[src/rtl/fetch_unit.sv]
// Instruction-fetch stage: owns the PC, drives the instruction memory and
// fills the IF/ID register. Handles delayed branches, squashing redirects,
// stall-buffered redirects and address faults.
module fetch_unit #(
  parameter logic [31:0] RESET_PC   = 32'h0000_0000,
  parameter logic [31:0] EXC_VECTOR = 32'h0000_0180,
  parameter int unsigned MEM_BYTES  = 4096
) (
  input  logic        clk,
  input  logic        rst,
  input  logic        stall,
  input  logic        flush,
  input  logic        branch_req,
  input  logic [31:0] branch_target,
  input  logic        exc_req,
  input  logic        eret_req,
  input  logic [31:0] epc,
  output logic        inst_ce,
  output logic [31:0] inst_addr,
  input  logic [31:0] inst_data,
  output logic        id_valid,
  output logic [31:0] id_pc,
  output logic [31:0] id_inst,
  output logic        id_fault
);

  typedef enum logic [1:0] {StBoot, StRun, StHold} state_e;

  // Redirect priorities; a higher value wins.
  localparam logic [1:0] PrioNone   = 2'd0;
  localparam logic [1:0] PrioBranch = 2'd1;
  localparam logic [1:0] PrioEret   = 2'd2;
  localparam logic [1:0] PrioExc    = 2'd3;

  state_e      state_q, state_d;
  logic [31:0] pc_q, pc_d;
  logic        pend_valid_q, pend_valid_d;
  logic [31:0] pend_target_q, pend_target_d;
  logic        pend_squash_q, pend_squash_d;
  logic [1:0]  pend_prio_q, pend_prio_d;
  logic        id_valid_q, id_valid_d;
  logic [31:0] id_pc_q, id_pc_d;
  logic [31:0] id_inst_q, id_inst_d;
  logic        id_fault_q, id_fault_d;

  logic        pc_fault;
  logic [1:0]  req_prio;
  logic [31:0] req_target;
  logic        req_wins;
  logic        squash;

  assign pc_fault = (pc_q[1:0] != 2'b00) || (pc_q >= MEM_BYTES);

  // Pick the strongest redirect requested this cycle.
  always_comb begin
    req_prio   = PrioNone;
    req_target = pc_q;
    if (exc_req) begin
      req_prio   = PrioExc;
      req_target = EXC_VECTOR;
    end else if (eret_req) begin
      req_prio   = PrioEret;
      req_target = epc;
    end else if (branch_req) begin
      req_prio   = PrioBranch;
      req_target = branch_target;
    end
  end

  // A new request displaces a buffered one only at equal or higher priority.
  assign req_wins = (req_prio != PrioNone) && (!pend_valid_q || (req_prio >= pend_prio_q));

  // Next-state: FSM, PC, pending redirect and IF/ID register.
  always_comb begin
    state_d       = state_q;
    pc_d          = pc_q;
    pend_valid_d  = pend_valid_q;
    pend_target_d = pend_target_q;
    pend_squash_d = pend_squash_q;
    pend_prio_d   = pend_prio_q;
    id_valid_d    = id_valid_q;
    id_pc_d       = id_pc_q;
    id_inst_d     = id_inst_q;
    id_fault_d    = id_fault_q;
    squash        = 1'b0;

    unique case (state_q)
      StBoot: state_d = StRun;
      StRun, StHold: begin
        if (stall) begin
          state_d = StHold;
          if (req_wins) begin
            pend_valid_d  = 1'b1;
            pend_target_d = req_target;
            pend_squash_d = (req_prio >= PrioEret);
            pend_prio_d   = req_prio;
          end
        end else begin
          state_d      = StRun;
          pend_valid_d = 1'b0;
          pend_prio_d  = PrioNone;
          if (req_wins) begin
            pc_d   = req_target;
            squash = (req_prio >= PrioEret);
          end else if (pend_valid_q) begin
            pc_d   = pend_target_q;
            squash = pend_squash_q;
          end else begin
            pc_d = pc_q + 32'd4;
          end
          if (squash) begin
            id_valid_d = 1'b0;
            id_inst_d  = '0;
            id_fault_d = 1'b0;
          end else begin
            // A faulted fetch still occupies the slot so AdEL reaches ID.
            id_valid_d = 1'b1;
            id_pc_d    = pc_q;
            id_inst_d  = pc_fault ? '0 : inst_data;
            id_fault_d = pc_fault;
          end
        end
      end
      default: state_d = StBoot;
    endcase

    // flush bubbles IF/ID regardless of stall; the PC still follows stall.
    if (flush) begin
      id_valid_d = 1'b0;
      id_inst_d  = '0;
      id_fault_d = 1'b0;
    end
  end

  // State registers with synchronous reset.
  always_ff @(posedge clk) begin
    if (rst) begin
      state_q       <= StBoot;
      pc_q          <= RESET_PC;
      pend_valid_q  <= 1'b0;
      pend_target_q <= '0;
      pend_squash_q <= 1'b0;
      pend_prio_q   <= PrioNone;
      id_valid_q    <= 1'b0;
      id_pc_q       <= '0;
      id_inst_q     <= '0;
      id_fault_q    <= 1'b0;
    end else begin
      state_q       <= state_d;
      pc_q          <= pc_d;
      pend_valid_q  <= pend_valid_d;
      pend_target_q <= pend_target_d;
      pend_squash_q <= pend_squash_d;
      pend_prio_q   <= pend_prio_d;
      id_valid_q    <= id_valid_d;
      id_pc_q       <= id_pc_d;
      id_inst_q     <= id_inst_d;
      id_fault_q    <= id_fault_d;
    end
  end

  assign inst_addr = pc_q;
  assign inst_ce   = (state_q != StBoot) && !pc_fault;
  assign id_valid  = id_valid_q;
  assign id_pc     = id_pc_q;
  assign id_inst   = id_inst_q;
  assign id_fault  = id_fault_q;

endmodule

[config.mk]
export PLATFORM = ihp-sg13g2
export DESIGN_NAME = fetch_unit
export DESIGN_NICKNAME = d
export VERILOG_FILES = /design/src/rtl/fetch_unit.sv
export SDC_FILE = /design/constraint.sdc
export NUM_CORES = 1
export LEC_CHECK = 0
export BUFFER_PORTS_ARGS = -buffer_cell sg13g2_buf_2
export CAP_MARGIN = 20
export CORE_MARGIN = 18
export CORE_UTILIZATION = 55
export DETAILED_ROUTE_END_ITERATION = 8
export PLACE_DENSITY = 0.81
export SLEW_MARGIN = 20
export SYNTH_ARGS = -nofsm -noshare
export SYNTH_HDL_FRONTEND = slang
export SYNTH_SLANG_ARGS = --single-unit
[constraint.sdc]
create_clock -name clk -period 1.6 [get_ports clk]
set_input_delay 0.32 -clock clk [delete_from_list [all_inputs] [get_ports clk]]
set_output_delay 0.32 -clock clk [all_outputs]
set_load 0.01 [all_outputs]
## After elaboration in Yosys (flattened, before gate mapping)

Cells that the tools add are included.

| storage, ports and cells | value |
|---|---|
| register bits after elaboration | 136 |
| output and inout port bits | 99 |

| cells by class | value |
|---|---|
| $add $sub $neg | 1 |
| magnitude comparators | 3 |
| equality and inequality tests | 3 |
| muxes and demuxes | 22 |
| bitwise operators | 2 |
| reductions and logical operators | 16 |

Operator list:

| cell | count |
|---|---|
| 32-bit two-way mux | 7 |
| 32-bit by 3-bit adder with 32-bit output, second input constant | 1 |
| 32-bit by 13-bit greater-or-equal comparator with 1-bit output, second input constant | 1 |
| 2-bit two-way mux | 5 |
| 1-bit two-way mux | 9 |
| 3-bit AND reduction | 2 |
| 2-bit nonzero test | 3 |
| 2-bit case mux with 2 select lines | 1 |
| 2-bit AND reduction | 2 |
| 2-bit OR reduction | 2 |
| 2-bit by 1-bit == test with 1-bit output, second input constant | 1 |
| 2-bit == test, second input constant | 1 |
| 2-bit greater-or-equal comparator | 1 |
| 2-bit greater-or-equal comparator, second input constant | 1 |
| 1-bit logical AND | 2 |
| 1-bit zero test | 2 |
| 2-bit zero test | 1 |
| 1-bit logical OR | 2 |
| 2-bit by 1-bit != test with 1-bit output, second input constant | 1 |
| 1-bit inverter | 2 |

## Depth between registers and ports, before layout

Gate-level depths: netlist (run 1).

| logic depth | value |
|---|---|
| depth after elaboration | 11 |
| depth in mapped cells | 11 |
| gate-level depth less buffers | 5 |

## Least setup slack after synthesis (run 1)

No wires, ideal clock.

| path | value |
|---|---|
| kind | input to register |
| from | input eret_req |
| to | register pend_target_q[16] |
| library setup time | 126 ps |
| data arrival time | 1260 ps |
| path slack | 213 ps |
| stages | 11 |
| buffers on the path | 6 |
| cell sequence | buf_4 -> or2_1 -> buf_4 -> a221oi_1 -> buf_2 -> or2_1 -> buf_8 -> nand2_2 -> buf_4 -> buf_8 -> o21ai_1 |

| on the way | value |
|---|---|
| cells in the longest elaborated chain, start to end | 6 |
| elaborated cells between the ends (all ways) | 9 |

RTL lines:

| element | RTL line | text |
|---|---|---|
| start, declared | 16 | `input logic eret_req,` |
| 2-bit two-way mux | 61 | `end else if (eret_req) begin` |
| 2-bit two-way mux | 58 | `if (exc_req) begin` |
| 2-bit greater-or-equal comparator | 71 | `assign req_wins = (req_prio != PrioNone) && (!pend_valid_q \|\| (req_prio >= pend_prio_q));` |
| 1-bit logical OR | 71 |  |
| 1-bit logical AND | 71 |  |
| 3-bit AND reduction (no source line) | - |  |
| end signal, assigned | 152 | `pend_target_q <= pend_target_d;` |
| end, declared | 38 | `logic [31:0] pend_target_q, pend_target_d;` |

Several ways; a longest one is shown, not always the timed one.
A chain may end at the register's enable or synchronous reset.

## Worst setup path after layout (run 1)

| path | value |
|---|---|
| from | register pc_q[16] (netlist: inst_addr[16]) |
| to | output inst_ce |

| on the way | value |
|---|---|
| cells in the longest elaborated chain, start to end | 4 |

RTL lines:

| element | RTL line | text |
|---|---|---|
| start, declared | 36 | `logic [31:0] pc_q, pc_d;` |
| start signal, assigned | 150 | `pc_q <= pc_d;` |
| 32-bit by 13-bit greater-or-equal comparator with 1-bit output | 52 | `assign pc_fault = (pc_q[1:0] != 2'b00) \|\| (pc_q >= MEM_BYTES);` |
| 1-bit logical OR | 52 |  |
| 1-bit zero test | 163 | `assign inst_ce = (state_q != StBoot) && !pc_fault;` |
| 1-bit logical AND | 163 |  |
| end, declared | 18 | `output logic inst_ce,` |

No other way between the ends.

==> impl_metrics.ini, run 1 <==
[status]
run_status = finished, violations left
violations = fanout limit, setup timing

[setup_path]
worstReg2RegStart = inst_addr[16]
critPathMaxFanout = 2
crit_end = inst_ce
arrival_ns = 1.31
r2r-end = id_inst[0]
start_kind = flop
crit_type = reg -> out
critPathRequiredTime_ns = 1.28
critPathCaptureType = output port
crit_start = inst_addr[16]
r2r_slack_ns = 0.07
reg2reg_depth = 9

[synth]
synth_commonest_cells = dfrbpq_1, a21oi_1, o21ai_1
yosysSeqAreaShare = 0.438
yosys.area_share.simple = 0.233
synthTopCellsByArea = dfrbpq_1, a21oi_1, o21ai_1
netlist_area_mm2 = 0.0152
synth_comb_area_leader = simple AND/OR/NAND/NOR gates
syn_inst = 1014
synth_xor_area_frac = 0.0105
ys_ff_latch = 136
avgSynthCellArea_um2 = 15.0
yosys_warnings = 1
ys_types = 35
synth_compound_area_frac = 0.179
synth_top_area_frac = 0.438
yosysMostFrequentCell = dfrbpq_1
synth_mux_area_frac = 0.0381
synth.largest_area_cell = dfrbpq_1
synthFlopType = dfrbpq_1

[floorplanning]
die_w_um = 202
dieArea_mm2 = 0.0409
ios = 202
coreArea_mm2 = 0.0270
rows = 43
tap-cell-count = 0
start_util = 0.564
die_h_um = 202

[power_and_ir_drop]
switching_share = 0.195
pwr-share-clk = 0.421
pwr-share-comb = 0.103
p_leak_uw = 0.559
p_seq_frac = 0.476
power_density_mw_per_mm2 = 504
p_int_uw = 8150
power_switching_uw = 1980
ir_drop_uv = 15800

[drt]
vias_per_cell = 6.03
drtIter0Drc = 631
wl_per_cell_um = 27.3
vias = 8956
dr.pass1.iters = 5
wl_metal4_mm = 1.85
ant_nets = 0
drt-total-wl_mm = 40.6
metal2_length_mm = 20.5
drc = 0
dr_wl_metal3_mm = 18.2

[place]
dp_hpwl_mm = 31.8
post-place-ws_ns = 0.0423
dpl-instance-area_mm2 = 0.0183
port_buffers = 201
gp_congestion = 0.558

[clock_network]
cts_tree = done
clkSinkCount = 136
clkTransAtPathRegs_ns = 0.03
cts_hold_buf = 0
root_buffer = buf_8
clock_latency_ns = 0.37
ctsLongestPathBuffers = 3
cts_max_level = 5
cts_buffers = 49

[final_layout]
postLayoutCellArea_mm2 = 0.0201
finish.utilization = 0.744
fill_cells = 1271
fin_nets = 1583
syn_to_final_growth_pct = 31.9
antennaDiodeCount = 0
drive_gt1_frac = 0.209

[timing]
setup-tns-final_ns = -0.0332
setup-violations-final = 1
drv_fanout = 1
fmax_mhz = 612
slew_violations = 0
tightestPinTransition_ns = 0.330
rsz0062_at_grt = yes
period_share = 1.02
hold_viol = 0
finClkSkew_ns = 0.00793
whs_ns = 0.133
slew_headroom = 0.868
post-route-worst-setup-slack_ns = -0.0332
timing.final.crit_period_ns = 1.63

[grt]
metal2_usage = 0.320
gr-total-overflow = 0
grt_pass1_vias = 8823
top_usage_layer = Metal2
track_usage = 0.129
grt_start_max_net_pins = 17
use_metal4 = 0.00248
grt_pass1_wl_mm = 61.9
antenna_found_initial = 0
grt_use_metal3 = 0.207

[min_path]
hp-class = in -> reg
hp-start = inst_data[14]

[job]
cap_violations = 0
-- power groups by stage --
stage	clock network (µW)	logic, µW	registers [µW]
final	4260	1040	4820
after global routing	4430	1130	4830
after CTS	4260	1010	4820
after detailed placement	0	970	4860
after global placement	0	951	4850
after floorplan	0	645	4840
-- worst min path at each step --
stage / end / cells after the start
6_report: id_inst[14] / 3
5_1_grt: id_inst[10] / 3
4_1_cts: id_inst[14] / 3
3_5_place_dp: id_inst[0] / 2
3_3_place_gp: id_inst[15] / 2
2_1_floorplan: pend_target_q[8] / 2
-- cell usage in the layout, fill, tap and decap left out, drive strengths merged, types with 8 or more instances in the layout --
master | netlist | routed
a21o | 12 | 12
a21oi | 128 | 128
a221oi | 13 | 13
and2 | 8 | 8
buf | 129 | 458
dfrbpq | 136 | 136
inv | 33 | 41
mux2 | 32 | 32
nand2 | 93 | 93
nand2b | 25 | 25
nand3 | 66 | 66
nand4 | 52 | 52
nor2 | 32 | 32
nor2b | 25 | 25
nor3 | 28 | 28
nor4 | 31 | 31
o21ai | 127 | 127
tiehi | 1 | 136
-- routing by layer --
metal   up-vias  share of wire
Metal1     4499              -
Metal3      331           0.45
Metal2     4122           0.51
Metal5        -       0.000098
Metal4        4          0.045
-- kinds of logic (layout without fill, tap and decap cells) --
kind of cell           count (synthesis)  after routing
other                                  1            136
flip-flops                           136            136
multiplexers                          32             32
AO/OA/AOI/OAI                        286            286
XOR/XNOR                              11             11
buffers and inverters                162            499
AND/OR/NAND/NOR                      386            386
-- per-stage QoR --
| stage | power [µW] | cells |
|---|---|---|
| detailed placement | 5830 | 1420 |
| finish | 10100 | 1486 |
| global route | 10400 | 1486 |
| CTS | 10100 | 1484 |
| floorplan | 5480 | 1149 |
| global placement | 5810 | 1420 |
-- critical path, stage by stage (launching register included) --
cell and delay, ns:
dfrbpq_2 0.19, nor4_2 0.17, nand4_1 0.17, nor4_2 0.12
buf_4 0.14, nand2_2 0.05, inv_2 0.04, buf_8 0.07
-- state kept, by name, summed over array words and instances, names as in the netlist, 2 cells and up --
register	cells
pend_target_q	32
pend_prio_q	2
inst_addr	32
id_pc	32
state_q	2
id_inst	32
-- layout make-up --
| cell class | count | area, µm² | area share |
|---|---|---|---|
| Clock buffer | 49 | 1500 | 0.0749 |
| Clock inverter | 8 | 43.5 | 0.00217 |
| Inverter | 33 | 183 | 0.00913 |
| Multi-Input combinational cell | 715 | 7070 | 0.352 |
| Sequential cell | 136 | 6680 | 0.332 |
| Tie cell | 136 | 987 | 0.0492 |
| Timing Repair Buffer | 409 | 3620 | 0.180 |
-- what timing repair did --
item                       in CTS  in global routing
setup endpoints to repair       1                 31
hold endpoints to repair        0                  0
pin swaps                       3                  7
setup buffers                   7                  2
gates resized for setup        15                  9
(Power assumes the default switching activity.)
==> run 2, diff against run 1 <==
--- a/config.mk
+++ b/config.mk
@@ -11,7 +11,7 @@
 export CORE_UTILIZATION = 55
 export DETAILED_ROUTE_END_ITERATION = 8
 export PLACE_DENSITY = 0.81
-export SLEW_MARGIN = 20
 export SYNTH_ARGS = -nofsm -noshare
 export SYNTH_HDL_FRONTEND = slang
 export SYNTH_SLANG_ARGS = --single-unit
+export TNS_END_PERCENT = 50
==> impl_metrics.ini, run 2 (synthesized netlist as in run 1, its figures left out) <==
[status]
run_status = finished, violations left
violations = fanout limit, setup timing

[grt]
grt_pass1_wl_mm = 61.9
grt_pass1_vias = 8823
antenna_found_initial = 0
gr-total-overflow = 0
track_usage = 0.129
grt_start_max_net_pins = 17

[floorplanning]
ios = 202
tap-cell-count = 0
die_h_um = 202
coreArea_mm2 = 0.0270
dieArea_mm2 = 0.0409
start_util = 0.564
rows = 43
die_w_um = 202

[timing]
rsz0062_at_grt = yes
finClkSkew_ns = 0.00802
slew_headroom = 0.869
period_share = 1.02
hold_viol = 0
setup-tns-final_ns = -0.0259
fmax_mhz = 615
post-route-worst-setup-slack_ns = -0.0259
slew_violations = 0
tightestPinTransition_ns = 0.329
timing.final.crit_period_ns = 1.63
drv_fanout = 1
setup-violations-final = 1

[setup_path]
critPathCaptureType = output port
crit_type = reg -> out
cp_common_cell = nor4_2
slowest_stage = dfrbpq_2
cp_cell_sequence = nor4_2 > nand4_1 > nor4_2 > buf_4 > nand2_2 > inv_2 > buf_8
start_kind = flop
critPathMaxFanout = 3
slowest_delay_ns = 0.19
arrival_ns = 1.31
critPathRequiredTime_ns = 1.28

[power_and_ir_drop]
pwr-share-clk = 0.421
total_power_uw = 10100
ir_drop_uv = 15800
switching_share = 0.195
p_seq_frac = 0.477
pwr-share-comb = 0.102
power_density_mw_per_mm2 = 504
p_int_uw = 8150
power_switching_uw = 1980
p_leak_uw = 0.559

[place]
dpl-instance-area_mm2 = 0.0183
post-place-ws_ns = 0.0423
dp_hpwl_mm = 31.8
port_buffers = 201
gp_congestion = 0.558

[final_layout]
fin_nets = 1583
drive_gt1_frac = 0.209
syn_to_final_growth_pct = 31.9
antennaDiodeCount = 0
postLayoutCellArea_mm2 = 0.0201
final_common_cell = buf_2
layout_common_cells = buf_2, buf_1, tiehi

[drt]
drt-total-wl_mm = 40.6
metal2_length_mm = 20.5
vias_per_cell = 6.04
wl_per_cell_um = 27.3
ant_nets = 0
vias = 8973
dr.pass1.iters = 4
wl_metal4_mm = 1.88
drtIter0Drc = 623
drc = 0
dr_wl_metal3_mm = 18.2

[clock_network]
clkTransAtPathRegs_ns = 0.03
cts_buffers = 49
cts_tree = done
clock_latency_ns = 0.37
root_buffer = buf_8
cts_max_level = 5
clkSinkCount = 136
ctsLongestPathBuffers = 3

[min_path]
hp-class = in -> reg

[job]
cap_violations = 0
==> run 2: cell counts in the layout (fill, tap and decap cells not counted) <==
No cell type changed its count.
==> run 2: what timing repair did <==
item	4_1_cts	5_1_grt
gates resized for setup	15	9
cloned	0	0
hold buffers	0	0
setup buffers	7	2
pin swaps	3	6
setup endpoints to repair	1	31
==> run 2: worst paths after layout <==
| kind | start | end | slack (ns) | depth (start not counted) |
|---|---|---|---|---|
| worst min register to register | id_inst[21] | id_inst[21] | 0.29 | 2 |
| worst max register to register | inst_addr[13] | id_inst[0] | 0.08 | 9 |
| worst max-delay path | inst_addr[13] | inst_ce | -0.03 | 7 |
| worst min-delay path | inst_data[14] | id_inst[14] | 0.13 | 3 |
==> run 2: power by group through the flow <==
stage,clock (µW),combinational [µW],sequential [µW]
2_1_floorplan,0,645,4840
3_3_place_gp,0,951,4850
3_5_place_dp,0,970,4860
4_1_cts,4260,1010,4820
5_1_grt,4430,1130,4830
6_report,4260,1040,4820
==> run 2: critical path: cells and delay by family (launching register included) <==
| family | cells | cell delay (ns) |
|---|---|---|
| buffers and inverters | 3 | 0.25 |
| flip-flops | 1 | 0.19 |
| AND/OR/NAND/NOR | 4 | 0.49 |
==> run 2: area by class of cell <==
| class | instances | area (µm²) |
|---|---|---|
| multi-input cells | 715 | 7070 |
| inverters | 33 | 183 |
| repair buffers | 409 | 3620 |
| clock buffers | 49 | 1500 |
| tie cells | 136 | 987 |
| flip-flops and latches | 136 | 6680 |
| clock inverters | 8 | 43.5 |
| fillers | 1271 | 6910 |
==> run 2: metrics by stage <==
stage | hold slack, ns | util | cells
2_1_floorplan | 0.268 | - | 1149
3_3_place_gp | 0.280 | 0.680 | 1420
3_5_place_dp | 0.287 | 0.680 | 1420
4_1_cts | 0.107 | 0.741 | 1484
5_1_grt | 0.111 | 0.744 | 1486
6_report | 0.133 | 0.744 | 1486
==> run 2: metal layers <==
layer | vias up | global-route usage | share of wire
Metal1 | 4499 | - | -
Metal2 | 4125 | 0.320 | 0.50
Metal3 | 337 | 0.207 | 0.45
Metal4 | 12 | 0.00248 | 0.046
Metal5 | - | 0 | 0.00034
==> run 3, diff against run 2 <==
--- a/config.mk
+++ b/config.mk
@@ -8,9 +8,9 @@
 export BUFFER_PORTS_ARGS = -buffer_cell sg13g2_buf_2
 export CAP_MARGIN = 20
 export CORE_MARGIN = 18
-export CORE_UTILIZATION = 55
+export CORE_UTILIZATION = 50
 export DETAILED_ROUTE_END_ITERATION = 8
-export PLACE_DENSITY = 0.81
+export PLACE_DENSITY = 0.75
 export SYNTH_ARGS = -nofsm -noshare
 export SYNTH_HDL_FRONTEND = slang
 export SYNTH_SLANG_ARGS = --single-unit
==> impl_metrics.ini, run 3 (synthesized netlist as in run 1, its figures left out) <==
[status]
run_status = finished, violations left
violations = fanout limit, setup timing

[floorplanning]
start_util = 0.515
ios = 202
coreArea_mm2 = 0.0296
tap-cell-count = 0
rows = 45
dieArea_mm2 = 0.0443
die_w_um = 210
die_h_um = 210

[drt]
drtIter0Drc = 652
vias_per_cell = 6.06
dr.pass1.iters = 4
drt-total-wl_mm = 41.4
ant_nets = 0
wl_per_cell_um = 28.1
vias = 8934
drc = 0

[place]
post-place-ws_ns = 0.0106
port_buffers = 201
place_inst = 1415
gp_congestion = 0.566
dpl-instance-area_mm2 = 0.0182
dp_hpwl_mm = 33.0

[setup_path]
crit_type = reg -> out
critPathMaxFanout = 3
cp_cell_sequence = nor4_2 > nand4_1 > nor4_2 > buf_8 > nand2_2 > inv_2 > buf_8
slowest_delay_ns = 0.19
start_kind = flop
critPathCaptureType = output port
critPathRequiredTime_ns = 1.28
reg2reg_depth = 9
arrival_ns = 1.34
slowest_stage = dfrbpq_1

[timing]
finClkSkew_ns = 0.00935
rsz0062_at_grt = yes
fmax_mhz = 601
period_share = 1.04
tightestPinTransition_ns = 0.350
post-route-worst-setup-slack_ns = -0.0638
drv_fanout = 1
setup-violations-final = 4
setup-tns-final_ns = -0.0821
hold_viol = 0
slew_violations = 0
timing.final.crit_period_ns = 1.66
slew_headroom = 0.860

[clock_network]
ctsLongestPathBuffers = 3
cts_hold_buf = 0
clock_latency_ns = 0.37
cts_buffers = 49
clkSinkCount = 136
cts_max_level = 5
cts_tree = done
clkTransAtPathRegs_ns = 0.03
root_buffer = buf_8

[grt]
gr-total-overflow = 0
antenna_found_initial = 0
track_usage = 0.123
grt_start_max_net_pins = 17
grt_pass1_vias = 8853
grt_pass1_wl_mm = 62.6

[power_and_ir_drop]
p_leak_uw = 0.719
ir_drop_uv = 16200
power_density_mw_per_mm2 = 510

[min_path]
hold_depth = 3
hp-class = in -> reg

[final_layout]
syn_to_final_growth_pct = 30.8
drive_gt1_frac = 0.209
finish.utilization = 0.673
postLayoutCellArea_mm2 = 0.0199
antennaDiodeCount = 0
stdcell_count = 1475
final_common_cell = buf_2
layout_common_cells = buf_2, buf_1, tiehi
fill_cells = 1506
fin_nets = 1572

[job]
cap_violations = 0
run 3: worst max-delay path: cells and delay by family, from the launching register on:
kind / cells / cell delay, ns
buffers and inverters: 3 / 0.23
DFF: 1 / 0.19
and+or+nand+nor: 4 / 0.54
run 3: metrics by stage:
stage / hold WS, ns / power (µW)
2_1_floorplan: 0.268 / 5480
3_3_place_gp: 0.278 / 5830
3_5_place_dp: 0.283 / 5840
4_1_cts: 0.106 / 10100
5_1_grt: 0.0937 / 10400
6_report: 0.133 / 10100
run 3: layout make-up:
class / instances / area, µm² / area share
clock buffer: 49 / 1500 / 0.0756
multi-input combinational: 715 / 7070 / 0.355
clock inverter: 8 / 43.5 / 0.00219
sequential: 136 / 6680 / 0.335
tie: 136 / 987 / 0.0496
timing repair buffer: 398 / 3440 / 0.173
inverter: 33 / 183 / 0.00921
run 3: repair_timing:
action                     4_1_cts  5_1_grt
setup endpoints to repair        1       35
pin swaps                        5        3
setup buffers                    3        0
resized for setup               17        5
run 3: worst paths after layout:
check,slack [ns],to,start
setup / recovery,-0.06,inst_ce,inst_addr[24]
setup reg to reg,-0.01,id_inst[22],inst_addr[24]
hold / removal,0.13,id_inst[18],inst_data[18]
hold reg to reg,0.29,id_inst[5],id_inst[5]
run 3: where the power goes:
group          internal (µW)  switching [µW]
Combinational            410             631
Clock                   2980            1310
Sequential              4760            65.2
Total                   8140            2000
run 3: routing by layer:
metal	vias up	routed length, µm	global-route usage
Metal4	15	2190	0.00368
Metal2	4110	20000	0.296
Metal3	339	19100	0.201
Metal1	4470	-	-
Metal5	-	144	0.000782
